This design was run with a modified .lib file in place of the original IHP SG13G2 PDK's. Gate delays, capacitances and power were changed (see the excerpt below), so these are not the results of the original IHP SG13G2. The PDK's .lef, .gds and wire RC files are unchanged.

==> config.mk <==
export PLATFORM = ihp-sg13g2
export DESIGN_NAME = bullet_arbiter
export DESIGN_NICKNAME = d
export VERILOG_FILES = /design/src/rtl/bullet_arbiter.sv
export SDC_FILE = /design/constraint.sdc
export NUM_CORES = 1
export LEC_CHECK = 0
export BUFFER_PORTS_ARGS = -buffer_cell sg13g2_buf_2
export CAP_MARGIN = 0
export CORE_ASPECT_RATIO = 0.75
export CORE_MARGIN = 22
export CORE_UTILIZATION = 50
export DETAILED_ROUTE_END_ITERATION = 8
export LIB_FILES = /design/modified/sg13g2_stdcell_typ_1p20V_25C.lib
export PLACE_DENSITY = 0.76
export REMOVE_ABC_BUFFERS = 1
export SYNTH_ARGS = -nofsm -noshare
export SYNTH_HDL_FRONTEND = slang
export SYNTH_SLANG_ARGS = --single-unit
==> constraint.sdc <==
create_clock -name clk -period 2.2 [get_ports clk]
set_clock_uncertainty 0.2 [all_clocks]
set_input_delay 0.11 -clock clk [delete_from_list [all_inputs] [get_ports clk]]
set_output_delay 0.11 -clock clk [all_outputs]
set_load 0.03 [all_outputs]
==> src/rtl/bullet_arbiter.sv <==
// bullet_arbiter: shares the bullet slot pool between the two player tanks.
// Optional build macro BULLET_ARB_FIXED_PRIO_EN: player 0 wins ties, no RR pointer.
module bullet_arbiter #(
    parameter int SLOTS          = 4,
    parameter int COOLDOWN       = 800000,
    parameter int PER_PLAYER_MAX = 2
) (
    input  logic             clk,
    input  logic             reset,
    input  logic             game_over,
    input  logic [1:0]       fire,
    input  logic [3:0]       fire_dir,
    input  logic [19:0]      fire_x,
    input  logic [19:0]      fire_y,
    input  logic [SLOTS-1:0] slot_free,
    output logic             launch,
    output logic [2:0]       launch_slot,
    output logic             launch_owner,
    output logic [1:0]       launch_dir,
    output logic [9:0]       launch_x,
    output logic [9:0]       launch_y,
    output logic [SLOTS-1:0] slot_busy,
    output logic [1:0]       ack
);

    localparam logic [19:0] CD_INIT = 20'(COOLDOWN);
    localparam logic [3:0]  MAX_OWN = 4'(PER_PLAYER_MAX);

    logic [1:0]       fire_q, fire_d;
    logic [1:0]       pend_q, pend_d;
    logic [1:0]       dir_q [2];
    logic [1:0]       dir_d [2];
    logic [9:0]       x_q [2];
    logic [9:0]       x_d [2];
    logic [9:0]       y_q [2];
    logic [9:0]       y_d [2];
    logic [19:0]      cd_q [2];
    logic [19:0]      cd_d [2];
    logic [2:0]       owned_q [2];
    logic [2:0]       owned_d [2];
    logic [SLOTS-1:0] busy_q, busy_d;
    logic [SLOTS-1:0] owner_q, owner_d;
    logic             launch_q, launch_d;
    logic [2:0]       lslot_q, lslot_d;
    logic             lown_q, lown_d;
    logic [1:0]       ldir_q, ldir_d;
    logic [9:0]       lx_q, lx_d;
    logic [9:0]       ly_q, ly_d;
    logic [1:0]       ack_q, ack_d;
`ifndef BULLET_ARB_FIXED_PRIO_EN
    logic             rr_q, rr_d;
`endif

    logic             free_any;
    logic [2:0]       free_idx;
    logic [1:0]       elig;
    logic             grant;
    logic             win;
    logic [1:0]       gnt;

    // Pick the lowest free slot and resolve which eligible player wins
    always_comb begin
        free_any = ~&busy_q;
        free_idx = '0;
        for (int i = SLOTS - 1; i >= 0; i--) begin
            if (!busy_q[i]) free_idx = 3'(i);
        end
        for (int p = 0; p < 2; p++) begin
            elig[p] = pend_q[p] && (cd_q[p] == '0) &&
                      ({1'b0, owned_q[p]} < MAX_OWN) &&
                      free_any && !game_over;
        end
        grant = |elig;
`ifdef BULLET_ARB_FIXED_PRIO_EN
        win = ~elig[0];
`else
        win = (&elig) ? rr_q : ~elig[0];
`endif
        gnt = '0;
        if (grant) gnt[win] = 1'b1;
    end

    // Next-state: request capture, cooldowns, occupancy and launch outputs
    always_comb begin
        logic [1:0]       req;
        logic [SLOTS-1:0] freed;
        logic [2:0]       dec [2];
        req     = fire & ~fire_q;
        fire_d  = fire;
        freed   = slot_free & busy_q;
        dec[0]  = '0;
        dec[1]  = '0;
        owner_d = owner_q;
        for (int i = 0; i < SLOTS; i++) begin
            if (freed[i]) dec[owner_q[i]] = dec[owner_q[i]] + 3'd1;
            if (grant && free_idx == 3'(i)) owner_d[i] = win;
        end
        busy_d = busy_q & ~freed;
        if (grant) busy_d = busy_d | (SLOTS'(1) << free_idx);
        for (int p = 0; p < 2; p++) begin
            pend_d[p]  = pend_q[p];
            dir_d[p]   = dir_q[p];
            x_d[p]     = x_q[p];
            y_d[p]     = y_q[p];
            cd_d[p]    = cd_q[p];
            owned_d[p] = owned_q[p] - dec[p] + {2'b0, gnt[p]};
            if (game_over) begin
                pend_d[p] = 1'b0;
            end else if (gnt[p]) begin
                pend_d[p] = 1'b0;
            end else if (req[p] && !pend_q[p]) begin
                pend_d[p] = 1'b1;
                dir_d[p]  = fire_dir[2*p +: 2];
                x_d[p]    = fire_x[10*p +: 10];
                y_d[p]    = fire_y[10*p +: 10];
            end
            if (gnt[p]) cd_d[p] = CD_INIT;
            else if (cd_q[p] != '0) cd_d[p] = cd_q[p] - 20'd1;
        end
        launch_d = grant;
        ack_d    = gnt;
        lslot_d  = lslot_q;
        lown_d   = lown_q;
        ldir_d   = ldir_q;
        lx_d     = lx_q;
        ly_d     = ly_q;
        if (grant) begin
            lslot_d = free_idx;
            lown_d  = win;
            ldir_d  = dir_q[win];
            lx_d    = x_q[win];
            ly_d    = y_q[win];
        end
`ifndef BULLET_ARB_FIXED_PRIO_EN
        rr_d = grant ? ~win : rr_q;
`endif
    end

    // State registers with asynchronous reset
    always_ff @(posedge clk or posedge reset) begin
        if (reset) begin
            fire_q   <= '0;
            pend_q   <= '0;
            for (int p = 0; p < 2; p++) begin
                dir_q[p]   <= '0;
                x_q[p]     <= '0;
                y_q[p]     <= '0;
                cd_q[p]    <= '0;
                owned_q[p] <= '0;
            end
            busy_q   <= '0;
            owner_q  <= '0;
            launch_q <= 1'b0;
            lslot_q  <= '0;
            lown_q   <= 1'b0;
            ldir_q   <= '0;
            lx_q     <= '0;
            ly_q     <= '0;
            ack_q    <= '0;
`ifndef BULLET_ARB_FIXED_PRIO_EN
            rr_q     <= 1'b0;
`endif
        end else begin
            fire_q   <= fire_d;
            pend_q   <= pend_d;
            for (int p = 0; p < 2; p++) begin
                dir_q[p]   <= dir_d[p];
                x_q[p]     <= x_d[p];
                y_q[p]     <= y_d[p];
                cd_q[p]    <= cd_d[p];
                owned_q[p] <= owned_d[p];
            end
            busy_q   <= busy_d;
            owner_q  <= owner_d;
            launch_q <= launch_d;
            lslot_q  <= lslot_d;
            lown_q   <= lown_d;
            ldir_q   <= ldir_d;
            lx_q     <= lx_d;
            ly_q     <= ly_d;
            ack_q    <= ack_d;
`ifndef BULLET_ARB_FIXED_PRIO_EN
            rr_q     <= rr_d;
`endif
        end
    end

    assign launch       = launch_q;
    assign launch_slot  = lslot_q;
    assign launch_owner = lown_q;
    assign launch_dir   = ldir_q;
    assign launch_x     = lx_q;
    assign launch_y     = ly_q;
    assign slot_busy    = busy_q;
    assign ack          = ack_q;

endmodule

==> ihp-sg13g2_excerpts/config.mk <==
# From ihp-sg13g2/config.mk (excerpt)
# The design's config.mk overrides what is set with ?=.
export DONT_USE_CELLS += \
sg13g2_lgcp_1 \
sg13g2_sighold \
sg13g2_slgcp_1 \
sg13g2_dfrbp_2
export MIN_ROUTING_LAYER    ?= Metal2
export MAX_ROUTING_LAYER    ?= Metal5
==> ihp-sg13g2_excerpts/tech.lef <==
# From ihp-sg13g2/lef/sg13g2_tech.lef (excerpt)
LAYER Metal2
  TYPE ROUTING ;
  DIRECTION VERTICAL ;
  PITCH 0.48 ;
  WIDTH 0.20 ;
END Metal2
LAYER Metal3
  TYPE ROUTING ;
  DIRECTION HORIZONTAL ;
  PITCH 0.42 ;
  WIDTH 0.20 ;
END Metal3
LAYER Metal4
  TYPE ROUTING ;
  DIRECTION VERTICAL ;
  PITCH 0.48 ;
  WIDTH 0.20 ;
END Metal4
LAYER Metal5
  TYPE ROUTING ;
  DIRECTION HORIZONTAL ;
  PITCH 0.42 ;
  WIDTH 0.20 ;
END Metal5
# From ihp-sg13g2/lef/sg13g2_stdcell.lef (excerpt)
SITE CoreSite
  CLASS CORE ;
  SIZE 0.48 BY 3.78 ;
END CoreSite
==> ihp-sg13g2_excerpts/setRC.tcl <==
# From ihp-sg13g2/setRC.tcl (excerpt)
# kohm/um and pF/um, for estimates until the routed wires are extracted.
set_layer_rc -layer Metal2 -resistance 2.53519E-03 -capacitance 1.69121E-04
set_layer_rc -layer Metal3 -resistance 1.54329E-03 -capacitance 1.82832E-04
set_layer_rc -layer Metal4 -resistance 6.31424E-04 -capacitance 1.66454E-04
set_layer_rc -layer Metal5 -resistance 6.84051E-04 -capacitance 8.57431E-05
set_wire_rc -signal -resistance 2.07259E-03 -capacitance 1.73072E-04
set_wire_rc -clock -resistance 2.48603E-03 -capacitance 1.44812E-04
==> ihp-sg13g2_excerpts/modified/cells.lib <==
/* Modified .lib (not the original IHP SG13G2 values) */
/* Excerpt of the modified library that the flow read. It holds, for a selection of cell families,
   the type with the most total area after synthesis. It also covers part of the worst setup path
   after layout. Delay tables are given for some arcs of that path, cut to the rows and columns near
   its slews and loads. Of an arc's conditions, only those that set its delay on the path are kept.
   The other tables are samples, cut to their first index points. Everything else is left out. */
/* /design/modified/sg13g2_stdcell_typ_1p20V_25C.lib (modified) */
library (sg13g2_stdcell_typ_1p20V_25C) {
  delay_model : table_lookup;
  capacitive_load_unit (1,pf);
  leakage_power_unit : "1pW";
  time_unit : "1ns";
  voltage_unit : "1V";
  nom_voltage : 1.2;
  power_lut_template (POWER_7x7ds1) {
    variable_1 : input_transition_time;
    variable_2 : total_output_net_capacitance;
  }
  lu_table_template (TIMING_DELAY_7x7ds1) {
    variable_1 : input_net_transition;
    variable_2 : total_output_net_capacitance;
  }
  power_lut_template (passive_POWER_7x1ds1) {
    variable_1 : input_transition_time;
  }
  cell (sg13g2_a21oi_1) {
    area : 9.072;
    cell_leakage_power : 109.898;
    pin (Y) {
      direction : "output";
      function : "!((A1*A2)+B1)";
      max_capacitance : 0.3;
    }
    pin (A1) {
      direction : "input";
      capacitance : 0.00316462;
    }
    pin (A2) {
      direction : "input";
      capacitance : 0.00320196;
    }
    pin (B1) {
      direction : "input";
      capacitance : 0.0030222;
    }
  }
  cell (sg13g2_a21oi_2) {
    area : 14.5152;
    pin (Y) {
      direction : "output";
      function : "!((A1*A2)+B1)";
      max_capacitance : 0.6;
      timing () {
        related_pin : "B1";
        timing_sense : negative_unate;
        timing_type : combinational;
        when : "(A1 * !A2)";
        cell_rise (TIMING_DELAY_7x7ds1) {
          index_1 ("0.0186, 0.0966, 0.174");
          index_2 ("0.001, 0.0468");
          values ( \
            "0.0466311, 0.20555", \
            "0.076623, 0.246423", \
            "0.0941559, 0.285749" \
          );
        }
      }
    }
    pin (A1) {
      direction : "input";
      capacitance : 0.00610369;
    }
    pin (A2) {
      direction : "input";
      capacitance : 0.00638429;
    }
    pin (B1) {
      direction : "input";
      capacitance : 0.00592212;
    }
  }
  cell (sg13g2_and2_1) {
    area : 9.072;
    cell_leakage_power : 220.176;
    pin (X) {
      direction : "output";
      function : "(A*B)";
      max_capacitance : 0.3;
      timing () {
        related_pin : "A";
        timing_sense : positive_unate;
        timing_type : combinational;
        cell_rise (TIMING_DELAY_7x7ds1) {
          index_1 ("0.0186, 0.0966, 0.174");
          index_2 ("0.001, 0.0234");
          values ( \
            "0.0729272, 0.14859", \
            "0.108336, 0.18507", \
            "0.131572, 0.209215" \
          );
        }
      }
    }
    pin (A) {
      direction : "input";
      capacitance : 0.00236458;
    }
    pin (B) {
      direction : "input";
      capacitance : 0.00235859;
    }
  }
  cell (sg13g2_buf_1) {
    area : 7.2576;
    pin (X) {
      direction : "output";
      function : "A";
      max_capacitance : 0.3;
      timing () {
        related_pin : "A";
        timing_sense : positive_unate;
        timing_type : combinational;
        cell_fall (TIMING_DELAY_7x7ds1) {
          index_1 ("0.0186, 0.0966");
          index_2 ("0.0234, 0.039");
          values ( \
            "0.0938652, 0.124213", \
            "0.123658, 0.154064" \
          );
        }
      }
    }
    pin (A) {
      direction : "input";
      capacitance : 0.00221812;
    }
  }
  cell (sg13g2_buf_16) {
    area : 45.36;
    cell_leakage_power : 1717.88;
    pin (X) {
      direction : "output";
      function : "A";
      max_capacitance : 4.8;
    }
    pin (A) {
      direction : "input";
      capacitance : 0.0167089;
    }
  }
  cell (sg13g2_dfrbpq_1) {
    area : 48.9888;
    cell_leakage_power : 530.937;
    pin (Q) {
      direction : "output";
      function : "IQ";
      max_capacitance : 0.3;
      timing () {
        related_pin : "CLK";
        timing_sense : non_unate;
        timing_type : rising_edge;
        cell_fall (TIMING_DELAY_7x7ds1) {
          index_1 ("0.0186, 0.0966, 0.174");
          index_2 ("0.001, 0.0234");
          values ( \
            "0.128057, 0.173568", \
            "0.159272, 0.204888", \
            "0.180257, 0.225849" \
          );
        }
      }
    }
    pin (CLK) {
      direction : "input";
      capacitance : 0.00293586;
      internal_power () {
        rise_power (passive_POWER_7x1ds1) {
          index_1 ("0.0186, 0.0966");
          values ( \
            "0.0106049, 0.0102341" \
          );
        }
      }
    }
    pin (D) {
      direction : "input";
      capacitance : 0.0015048;
    }
    pin (RESET_B) {
      direction : "input";
      capacitance : 0.00539186;
    }
    ff (IQ,IQN) {
      clear : "RESET_B'";
      clocked_on : "CLK";
      next_state : "D";
    }
  }
  cell (sg13g2_inv_1) {
    area : 5.4432;
    cell_leakage_power : 67.4134;
    pin (Y) {
      direction : "output";
      function : "!(A)";
      max_capacitance : 0.3;
      timing () {
        related_pin : "A";
        timing_sense : negative_unate;
        timing_type : combinational;
        cell_rise (TIMING_DELAY_7x7ds1) {
          index_1 ("0.0186, 0.0966");
          index_2 ("0.001, 0.0234, 0.039");
          values ( \
            "0.0168631, 0.0696155, 0.105072", \
            "0.0326634, 0.104451, 0.14132" \
          );
        }
      }
    }
    pin (A) {
      direction : "input";
      capacitance : 0.00197854;
    }
  }
  cell (sg13g2_mux2_1) {
    area : 18.144;
    cell_leakage_power : 364.582;
    pin (X) {
      direction : "output";
      function : "(!S*A0)+(S*A1)";
      max_capacitance : 0.3;
      timing () {
        related_pin : "A0";
        timing_sense : positive_unate;
        timing_type : combinational;
        cell_rise (TIMING_DELAY_7x7ds1) {
          index_1 ("0.0186, 0.0966, 0.174");
          index_2 ("0.001, 0.0234");
          values ( \
            "0.0832059, 0.157582", \
            "0.120608, 0.195335", \
            "0.14606, 0.221728" \
          );
        }
      }
      internal_power () {
        related_pin : "S";
        rise_power (POWER_7x7ds1) {
          index_1 ("0.0186, 0.0966, 0.174");
          index_2 ("0.001, 0.0234, 0.039");
          values ( \
            "0.00726142, 0.0075659, 0.0075879", \
            "0.00718834, 0.00747738, 0.0075241", \
            "0.00716338, 0.00739578, 0.00744506" \
          );
        }
      }
    }
    pin (A0) {
      direction : "input";
      capacitance : 0.00230786;
    }
    pin (A1) {
      direction : "input";
      capacitance : 0.00239423;
    }
    pin (S) {
      direction : "input";
      capacitance : 0.00419176;
    }
  }
  cell (sg13g2_nand2_1) {
    area : 7.2576;
    cell_leakage_power : 83.683;
    pin (Y) {
      direction : "output";
      function : "!(A*B)";
      max_capacitance : 0.3;
      internal_power () {
        related_pin : "B";
        rise_power (POWER_7x7ds1) {
          index_1 ("0.0186, 0.0966");
          index_2 ("0.001, 0.0234, 0.039");
          values ( \
            "0.00126598, 0.00136173, 0.00134571", \
            "0.00116697, 0.00127338, 0.00127676" \
          );
        }
      }
    }
    pin (A) {
      direction : "input";
      capacitance : 0.00268391;
    }
    pin (B) {
      direction : "input";
      capacitance : 0.00276965;
    }
  }
  cell (sg13g2_nand3_1) {
    area : 9.072;
    pin (Y) {
      direction : "output";
      function : "!(A*B*C)";
      max_capacitance : 0.3;
      timing () {
        related_pin : "B";
        timing_sense : negative_unate;
        timing_type : combinational;
        cell_rise (TIMING_DELAY_7x7ds1) {
          index_1 ("0.0186, 0.0966, 0.174");
          index_2 ("0.001, 0.0234");
          values ( \
            "0.0271742, 0.0856477", \
            "0.0524832, 0.125509", \
            "0.0663599, 0.157693" \
          );
        }
      }
    }
    pin (A) {
      direction : "input";
      capacitance : 0.00267819;
    }
    pin (B) {
      direction : "input";
      capacitance : 0.00279883;
    }
    pin (C) {
      direction : "input";
      capacitance : 0.00277063;
    }
  }
  cell (sg13g2_nor2_1) {
    area : 7.2576;
    cell_leakage_power : 95.362;
    pin (Y) {
      direction : "output";
      function : "!(A+B)";
      max_capacitance : 0.3;
    }
    pin (A) {
      direction : "input";
      capacitance : 0.00215888;
    }
    pin (B) {
      direction : "input";
      capacitance : 0.00207253;
    }
  }
  cell (sg13g2_nor4_2) {
    area : 21.7728;
    pin (Y) {
      direction : "output";
      function : "!(A+B+C+D)";
      max_capacitance : 0.6;
      timing () {
        related_pin : "B";
        timing_sense : negative_unate;
        timing_type : combinational;
        cell_rise (TIMING_DELAY_7x7ds1) {
          index_1 ("0.0186, 0.0966");
          index_2 ("0.001, 0.0468");
          values ( \
            "0.0691613, 0.247786", \
            "0.0856518, 0.26514" \
          );
        }
      }
    }
    pin (A) {
      direction : "input";
      capacitance : 0.0040888;
    }
    pin (B) {
      direction : "input";
      capacitance : 0.00405918;
    }
    pin (C) {
      direction : "input";
      capacitance : 0.00402716;
    }
    pin (D) {
      direction : "input";
      capacitance : 0.00392912;
    }
  }
  cell (sg13g2_o21ai_1) {
    area : 9.072;
    cell_leakage_power : 134.238;
    pin (Y) {
      direction : "output";
      function : "!((A1+A2)*B1)";
      max_capacitance : 0.3;
      timing () {
        related_pin : "A1";
        timing_sense : negative_unate;
        timing_type : combinational;
        cell_rise (TIMING_DELAY_7x7ds1) {
          index_1 ("0.0186, 0.0966");
          index_2 ("0.001, 0.0234, 0.039");
          values ( \
            "0.0688467, 0.230336, 0.340914", \
            "0.0982087, 0.263713, 0.374582" \
          );
        }
      }
    }
    pin (A1) {
      direction : "input";
      capacitance : 0.0023938;
    }
    pin (A2) {
      direction : "input";
      capacitance : 0.00237183;
    }
    pin (B1) {
      direction : "input";
      capacitance : 0.00227884;
    }
  }
  cell (sg13g2_or2_1) {
    area : 9.072;
    cell_leakage_power : 171.194;
    pin (X) {
      direction : "output";
      function : "(A+B)";
      max_capacitance : 0.3;
    }
    pin (A) {
      direction : "input";
      capacitance : 0.00237;
    }
    pin (B) {
      direction : "input";
      capacitance : 0.00220524;
    }
  }
  cell (sg13g2_or4_1) {
    area : 14.5152;
    pin (X) {
      direction : "output";
      function : "(A+B+C+D)";
      max_capacitance : 0.3;
      timing () {
        related_pin : "B";
        timing_sense : positive_unate;
        timing_type : combinational;
        cell_fall (TIMING_DELAY_7x7ds1) {
          index_1 ("0.0186, 0.0966, 0.174");
          index_2 ("0.001, 0.0234");
          values ( \
            "0.121488, 0.179733", \
            "0.13926, 0.19761", \
            "0.15253, 0.211289" \
          );
        }
      }
    }
    pin (A) {
      direction : "input";
      capacitance : 0.00248434;
    }
    pin (B) {
      direction : "input";
      capacitance : 0.00239726;
    }
    pin (C) {
      direction : "input";
      capacitance : 0.00236581;
    }
    pin (D) {
      direction : "input";
      capacitance : 0.002287;
    }
  }
  cell (sg13g2_tielo) {
    area : 7.2576;
    cell_leakage_power : 65.9467;
    pin (L_LO) {
      direction : "output";
      function : "0";
    }
  }
  cell (sg13g2_xnor2_1) {
    area : 14.5152;
    cell_leakage_power : 210.348;
    pin (Y) {
      direction : "output";
      function : "!(A^B)";
      max_capacitance : 0.3;
      timing () {
        related_pin : "A";
        timing_sense : non_unate;
        timing_type : combinational;
        cell_rise (TIMING_DELAY_7x7ds1) {
          index_1 ("0.0186, 0.0966, 0.174");
          index_2 ("0.001, 0.0234, 0.039");
          values ( \
            "0.055484, 0.190143, 0.281874", \
            "0.0835766, 0.222955, 0.315057", \
            "0.101028, 0.251294, 0.344192" \
          );
        }
      }
    }
    pin (A) {
      direction : "input";
      capacitance : 0.00511583;
    }
    pin (B) {
      direction : "input";
      capacitance : 0.00463036;
    }
  }
}
Results with the modified .lib:
---- Word level (Yosys, flattened, before mapping) ----
Cells that the tools add are included.
cells by class
  magnitude comparators ................... 13
  multiplexer cells ....................... 54
  eq/ne operators ......................... 3
  add/sub/neg operators ................... 10
  bitwise logic cells ..................... 17
  reductions and logical operators ........ 37
  shift-type cells ........................ 1
operators by type and width
  cell                   number
  $mux 20                4
  $mux 10                6
  $mux 3                 17
  $logic_not 20->1       2
  $reduce_bool 20->1     2
  $sub 20x1->20 const B  2
  $mux 6                 4
  $logic_and 1x1->1      19
  $bwmux 6               3
  $add 3x1->3 const B    4
  $demux 3 s1            4
  $mux 2                 6
  $ge 2x2->1 const B     5
  $not 1->2              5
  $and 4x4->4            2
  $lt 2x1->1 const B     4
  $mux 1                 8
  $add 3x1->3            2
  $and 6x6->6            1
  $eq 3x2->1 const B     2
  $lt 3x2->1 const B     2
  $reduce_and 3->1       2
  $reduce_bool 3->1      2
  $sub 3x3->3            2
  other kinds (17)       25
storage, ports and cells
  register bits ........................... 132
  output and inout port bits .............. 33
  input port bits ......................... 53

---- Longest topological paths before layout ----
  depth in word-level cells ............... 27
  depth in mapped cells ................... 10

---- Worst setup path before layout ----
No wires, ideal clock.
  path type ............................... register -> register
  from .................................... register busy_q[2] (netlist: slot_busy[2])
  to ...................................... register x_q[0] (netlist name)
  arrival time ............................ 1.169 ns
  library setup time ...................... 0.098 ns
  setup slack ............................. 0.733 ns
  cell stages (with the launch flop) ...... 10
  buffers on the path ..................... 3
  cell sequence ........................... dfrbpq_1 buf_16 nand4_1 nand4_1 or4_1 o21ai_1 nand3_1 buf_4 buf_16 mux2_1
between the ends
  cells in the longest elaborated chain, start to end .. 13
ends and longest elaborated chain
  item                                                                   RTL line  source
  start, declared                                                        41        logic [SLOTS-1:0] busy_q, busy_d;
  start signal, assigned                                                 173       busy_q <= busy_d;
  $reduce_and 4->1 (*)                                                   63        free_any = ~&busy_q;
  $logic_not 1->1 (*)                                                    63
  $logic_and 1x1->1                                                      70        ({1'b0, owned_q[p]} < MAX_OWN) &&
  $logic_and 1x1->1                                                      71        free_any && !game_over;
  $reduce_and 2->1 / $not 1->1 (equally long branches)                   77        win = (&elig) ? rr_q : ~elig[0];
  $mux 1                                                                 77
  $lt 1x2->1 (not written as such) / $ge 1x1->1 (equally long branches)  80        if (grant) gnt[win] = 1'b1;
  $logic_and 1x1->1 (not written as such)                                80
  $mux 1 (not written as such)                                           80
  $demux 1 s1                                                            80
  $mux 2 (*)                                                             80
  $not 1->1 (no source line) (*)                                         n/a
  $reduce_and 3->1 (no source line) (*)                                  n/a
  end signal, assigned by index                                          168       x_q[p] <= x_d[p];
  end, declared                                                          33        logic [9:0] x_q [2];
Mark *: on every way between the ends. The rest lies on a longest branch, timed or not.
A chain may end at the register's enable or synchronous reset.

---- Worst setup path after layout ----
  from .................................... register cd_q[21] (netlist name)
  to ...................................... register ly_q[6] (netlist: launch_y[6])
between the ends
  cells in the longest elaborated chain, start to end .. 11
ends and longest elaborated chain
  item                                                  RTL line  source
  start, declared                                       37        logic [19:0] cd_q [2];
  start signal, assigned by index                       170       cd_q[p] <= cd_d[p];
  $logic_not 20->1 (*)                                  69        elig[p] = pend_q[p] && (cd_q[p] == '0) &&
  $logic_and 1x1->1 (*) (2 in a row)                    69
  $logic_and 1x1->1 (*)                                 70
  $logic_and 1x1->1 (*)                                 71
  $reduce_and 2->1 / $not 1->1 (equally long branches)  77
  $mux 1                                                77
  $not 1->2 (not written as such)                       132       ly_d = y_q[win];
  $mux 10 (not written as such) (3 in a row)            132
  end signal, assigned                                  180       ly_q <= ly_d;
  end, declared                                         48        logic [9:0] ly_q, ly_d;
Mark *: on every way between the ends. The rest lies on a longest branch, timed or not. The select of a mux whose other input is x is not followed.

---- The excerpt's cells in the synthesized netlist ----
instances and area
  library cell                   number  area of all instances (µm²)
  dfrbpq_1                       131     6417.5
  mux2_1                         53      961.6
  nand2_1                        61      442.7
  xnor2_1                        22      319.3
  nor2_1                         36      261.3
  o21ai_1                        26      235.9
  a21oi_1                        23      208.7
  nand3_1                        23      208.7
  nor4_2                         7       152.4
  buf_16                         3       136.1
  and2_1                         11      99.8
  inv_1                          17      92.5
  buf_1                          8       58.1
  or2_1                          6       54.4
  or4_1                          3       43.5
  a21oi_2                        2       29.0
  tielo                          1       7.3
  types not in the excerpt (18)  105     1219.3
  all cells                      538     10948.1

---- Cell delays on the worst setup path of the routed design ----
Extracted parasitics: loads include the wires, and delays are computed at the effective capacitance, not at the whole load.
start of the path
  path type ............................... register -> register
  launch clock arrival .................... 0.3023 ns
arc by arc
  library cell  timing arc  edges         wire delay to the input (ns)  input transition (ns)  fanout  output load (pF)  cell delay (ns)  arrival at the output (ns)
  dfrbpq_1      CLK to Q    rise to fall  0.0000                        0.0190                 3       0.0147            0.1558           0.4582
  nor4_2        B to Y      fall to rise  0.0002                        0.0441                 3       0.0164            0.1348           0.5931
  nand4_1       C to Y      rise to fall  0.0002                        0.1245                 1       0.0042            0.1263           0.7197
  buf_1         A to X      fall to fall  0.0000                        0.0823                 6       0.0251            0.1212           0.8409
  or4_1         B to X      fall to fall  0.0006                        0.0733                 2       0.0110            0.1598           1.0014
  a21oi_2       B1 to Y     fall to rise  0.0001                        0.0455                 2       0.0070            0.0782           1.0797
  buf_1         A to X      rise to rise  0.0001                        0.0669                 8       0.0388            0.1557           1.2354
  buf_1         A to X      rise to rise  0.0004                        0.1420                 8       0.0439            0.1901           1.4259
  buf_1         A to X      rise to rise  0.0000                        0.1601                 8       0.0474            0.2028           1.6288
  nand2_1       B to Y      rise to fall  0.0013                        0.1725                 1       0.0034            0.0797           1.7098
  nand3_1       B to Y      fall to rise  0.0000                        0.0452                 1       0.0040            0.0444           1.7542
at the end point
  arrival time ............................ 1.7542 ns
  required time ........................... 2.2063 ns
  setup slack ............................. 0.4521 ns

Results with the modified .lib:
==> qor.txt <==
==================================================================================
Number of iterations in the first detailed-routing pass                          4
Max-fanout violation count                                                       1
Crit start category                                                           flop
Final Worst Setup Slack                                                  0.4521 ns
Clock network latency to the later pin of the worst-skew pair              0.31 ns
Total global routing track utilization                                      7.508%
Critical path data required time                                           2.21 ns
DRC violation total after the first TritonRoute iteration                      235
Data arrival time of the critical path                                     1.75 ns
Compound-Gate Fraction of Synth Area                                        5.071%
Worst IR Drop VDD                                                        0.01068 V
Post-CTS setup buffer count                                                      0
Setup slack after placement                                              0.4523 ns
H-Tree Depth                                                                     5
Post-DR wirelength/cell                                                   27.19 um
Initial antenna violation count                                                  0
Inserted Clock Buffers                                                          49
Vias in the first global route                                                4832
Remaining Overflow, GRT                                                          0
Vertical die dimension                                                    172.2 um
Crit path largest cell delay                                               0.20 ns
Sw Share                                                                    15.37%
Power density over cell area                                          495.0 nW/um^2
Post-synthesis area per instance                                        20.35 um^2
RSZ-0062 raised after global routing                                            no
NumNets Final                                                                  793
Wirelength, routed                                                        20.15 mm
Count of warnings emitted by yosys                                               1
TritonCTS clock tree                                                          done
Violated checks                                                       max-fanout violations
CP Max Fanout                                                                    8
Slew HR                                                                     90.15%
Slew Limit Fails                                                                 0
Placed insts                                                                   637
Root buffer selected by CTS                                           sg13g2_buf_8
Least-Margin Pin Slew                                                    0.2469 ns
Metal4 wire length                                                          466 um
Worst min path class                                                  flop to flop
Reported max-cap violation count                                                 0
Number of well-tap cells placed                                                  0
Relative contribution of combinational cells to total power                   4.6%
Number of nets with antenna violations after detailed routing                    0
Critical-path cell with the highest stage delay                       sg13g2_buf_1
Wire length the detailed router placed on Metal2                          10.87 mm
Die X                                                                     214.9 um
# diodes                                                                         0
Maximum clock frequency                                                  572.1 MHz
Share of final-layout standard cells stronger than drive strength 1         20.24%
Cells along the critical path                                         nor4_2, nand4_1, buf_1, or4_1, a21oi_2, buf_1, buf_1, buf_1, nand2_1, nand3_1
Share of power burned in the clock network                                   47.1%
Cell repeated most along the worst path                               sg13g2_buf_1
Vias per inst                                                                6.065
Number of filler cells placed in the layout                                    957
Share of synthesized area spent on multiplexers                             9.148%
Layout overhead on the synthesized area                                     27.84%
Wire length of the first global-routing pass                              32.05 mm
Clock sink count                                                               131
Routability-driven placement congestion ratio                               0.5331
Total power                                                               6.928 mW
Share of synthesized area occupied by flip-flops and latches                58.62%
Flip-flop and latch count after synthesis                                      131
Hold Fails Final Rpt                                                             0
Die Area                                                                36990 um^2
Count of hold-fix buffers inserted at cts                                       52
Sequential cell fraction of total power                                      48.3%
Detailed-routed wire length on Metal3                                     8.809 mm
Most used flip-flop cell after synthesis                              sg13g2_dfrbpq_1
Most common cell after layout, fill and taps aside                    sg13g2_dfrbpq_1
Commonest cells after routing, fill and taps aside                    131 x sg13g2_dfrbpq_1, 88 x sg13g2_buf_2, 61 x sg13g2_nand2_1, 53 x sg13g2_mux2_1, 52 x sg13g2_dlygate4sd3_1
Switching component of the power                                          1.065 mW
Synthesized netlist cell count                                                 538
Synthesized-area fraction occupied by and/or/nand/nor cells                 17.75%
Pin count of the biggest net entering global routing                            17
Final setup violation count                                                      0
Total of buffers placed on input and output ports                               84
Count of cells resized by post-cts repair                                        0
Row Count                                                                       33
Status                                                                finished with violations
Setup CP Type                                                         flop to flop
Post-Syn Area                                                           10950 um^2
Final min period                                                          1.748 ns
Distinct cell type count after synthesis                                        35
Final std cells w/o fill                                                       741
Pleak                                                                     670.3 nW
Sum of net half-perimeters after detailed placement                       14.44 mm
I/O pin count                                                                   86
Clk buf depth                                                                    3
Kind of end point of the critical path                                        flop
Xor-xnor portion of the synthesized cell area                               4.773%
Setup TNS                                                                     0 ns
Internal                                                                  5.862 mW
Area inside the core boundary                                           21260 um^2
Register clock-pin slew on the reported worst setup and hold paths         0.02 ns
Main combinational cell family by area after synthesis                simple AND/OR/NAND/NOR gates
Highest signal layer in the routed design                                   Metal4
Effective utilization at floorplan                                          51.51%
Via count                                                                     4494
Final Cycle Share                                                           79.45%
Post-route DRC violation count                                                   0
==================================================================================
==> registers in the layout, indices dropped and copies added (netlist names), 4 cells and up <==
signal and count:
y_q 20, launch_y 10, slot_busy 4, owned_q 6, x_q 20, dir_q 4
launch_x 10, owner_q 4, cd_q 40
==> kinds of logic after synthesis <==
logic type | count (synthesis)
compound gates | 57
buf+inv | 45
mux | 55
other cells | 1
simple gates | 213
xor+xnor | 36
flops | 131
==> through the flow <==
stage	util (%)	hold WS, ns	area, um^2
CTS	65.85	0.01376	14000
global placement	54.65	-0.0003291	11620
detailed placement	54.65	0.0007907	11620
floorplan	-	-0.06325	10550
finish	65.85	0.02622	14000
global route	65.85	0.01835	14000
==> layer usage <==
| metal | GRT usage (%) | up-vias |
|---|---|---|
| Metal1 | - | 2345 |
| Metal2 | 18.93 | 2062 |
| Metal3 | 11.84 | 87 |
| Metal4 | 0.1360 | 0 |
| Metal5 | 0 | - |
==> Yosys cell counts, types with 2 or more instances <==
| master | count | area share [%] |
|---|---|---|
| sg13g2_buf_16 | 3 | 1.2 |
| sg13g2_nand2_1 | 61 | 4.0 |
| sg13g2_a21oi_2 | 2 | 0.27 |
| sg13g2_nand3_1 | 23 | 1.9 |
| sg13g2_nand4_1 | 4 | 0.40 |
| sg13g2_dfrbpq_1 | 131 | 59 |
| sg13g2_and3_1 | 6 | 0.70 |
| sg13g2_a221oi_1 | 3 | 0.40 |
| sg13g2_buf_1 | 8 | 0.53 |
| sg13g2_or3_1 | 4 | 0.46 |
| sg13g2_o21ai_1 | 26 | 2.2 |
| sg13g2_xnor2_1 | 22 | 2.9 |
| sg13g2_or4_1 | 3 | 0.40 |
| sg13g2_mux2_2 | 2 | 0.36 |
| sg13g2_mux2_1 | 53 | 8.8 |
| sg13g2_nor3_1 | 17 | 1.4 |
| sg13g2_buf_8 | 2 | 0.43 |
| sg13g2_a21oi_1 | 23 | 1.9 |
| sg13g2_nor2_1 | 36 | 2.4 |
| sg13g2_nor4_2 | 7 | 1.4 |
| sg13g2_buf_4 | 6 | 0.80 |
| sg13g2_and2_1 | 11 | 0.91 |
| sg13g2_buf_2 | 8 | 0.66 |
| sg13g2_a21o_1 | 3 | 0.35 |
| sg13g2_inv_1 | 17 | 0.85 |
| sg13g2_or2_1 | 6 | 0.50 |
| sg13g2_xor2_1 | 14 | 1.9 |
| sg13g2_nand2b_1 | 12 | 0.99 |
| sg13g2_nor2b_1 | 9 | 0.75 |
| sg13g2_nor4_1 | 9 | 0.89 |
| sg13g2_nand3b_1 | 3 | 0.35 |
==> area by class of cell <==
| type | count | area (um^2) | area share, % |
|---|---|---|---|
| Inverter | 18 | 99.79 | 0.7130 |
| Timing Repair Buffer | 178 | 1918 | 13.70 |
| Sequential cell | 131 | 6418 | 45.85 |
| Tie cell | 1 | 7.258 | 0.05185 |
| Multi-Input combinational cell | 361 | 4023 | 28.74 |
| Clock buffer | 52 | 1531 | 10.94 |
==> final timing paths <==
check,cells past startpoint,from,slack (ns),to
worst max-delay path,10,cd_q[21],0.45,launch_y[6]
worst min-delay path,1,cd_q[0],0.03,cd_q[0]
worst max register to register,10,cd_q[21],0.45,launch_y[6]
worst min register to register,1,cd_q[0],0.03,cd_q[0]
max in group asynchronous,6,reset,0.93,owner_q[1]
min in group asynchronous,3,reset,0.24,cd_q[0]
==> critical path, delay by kind of cell, from the launching register on <==
| family | cells | cell delay, ns |
|---|---|---|
| flip-flops | 1 | 0.16 |
| AND/OR/NAND/NOR | 5 | 0.54 |
| AO/OA/AOI/OAI | 1 | 0.08 |
| buffers and inverters | 4 | 0.67 |
==> power groups by stage <==
stage                     registers [mW]  logic, mW  clock network [mW]
final                               3.35      0.320                3.26
after global routing                3.36      0.346                3.39
after CTS                           3.35      0.319                3.27
after detailed placement            3.36      0.252                   0
after global placement              3.36      0.238                   0
after floorplan                     3.35      0.172                   0
No activity file was read; power rests on OpenSTA's default activity.
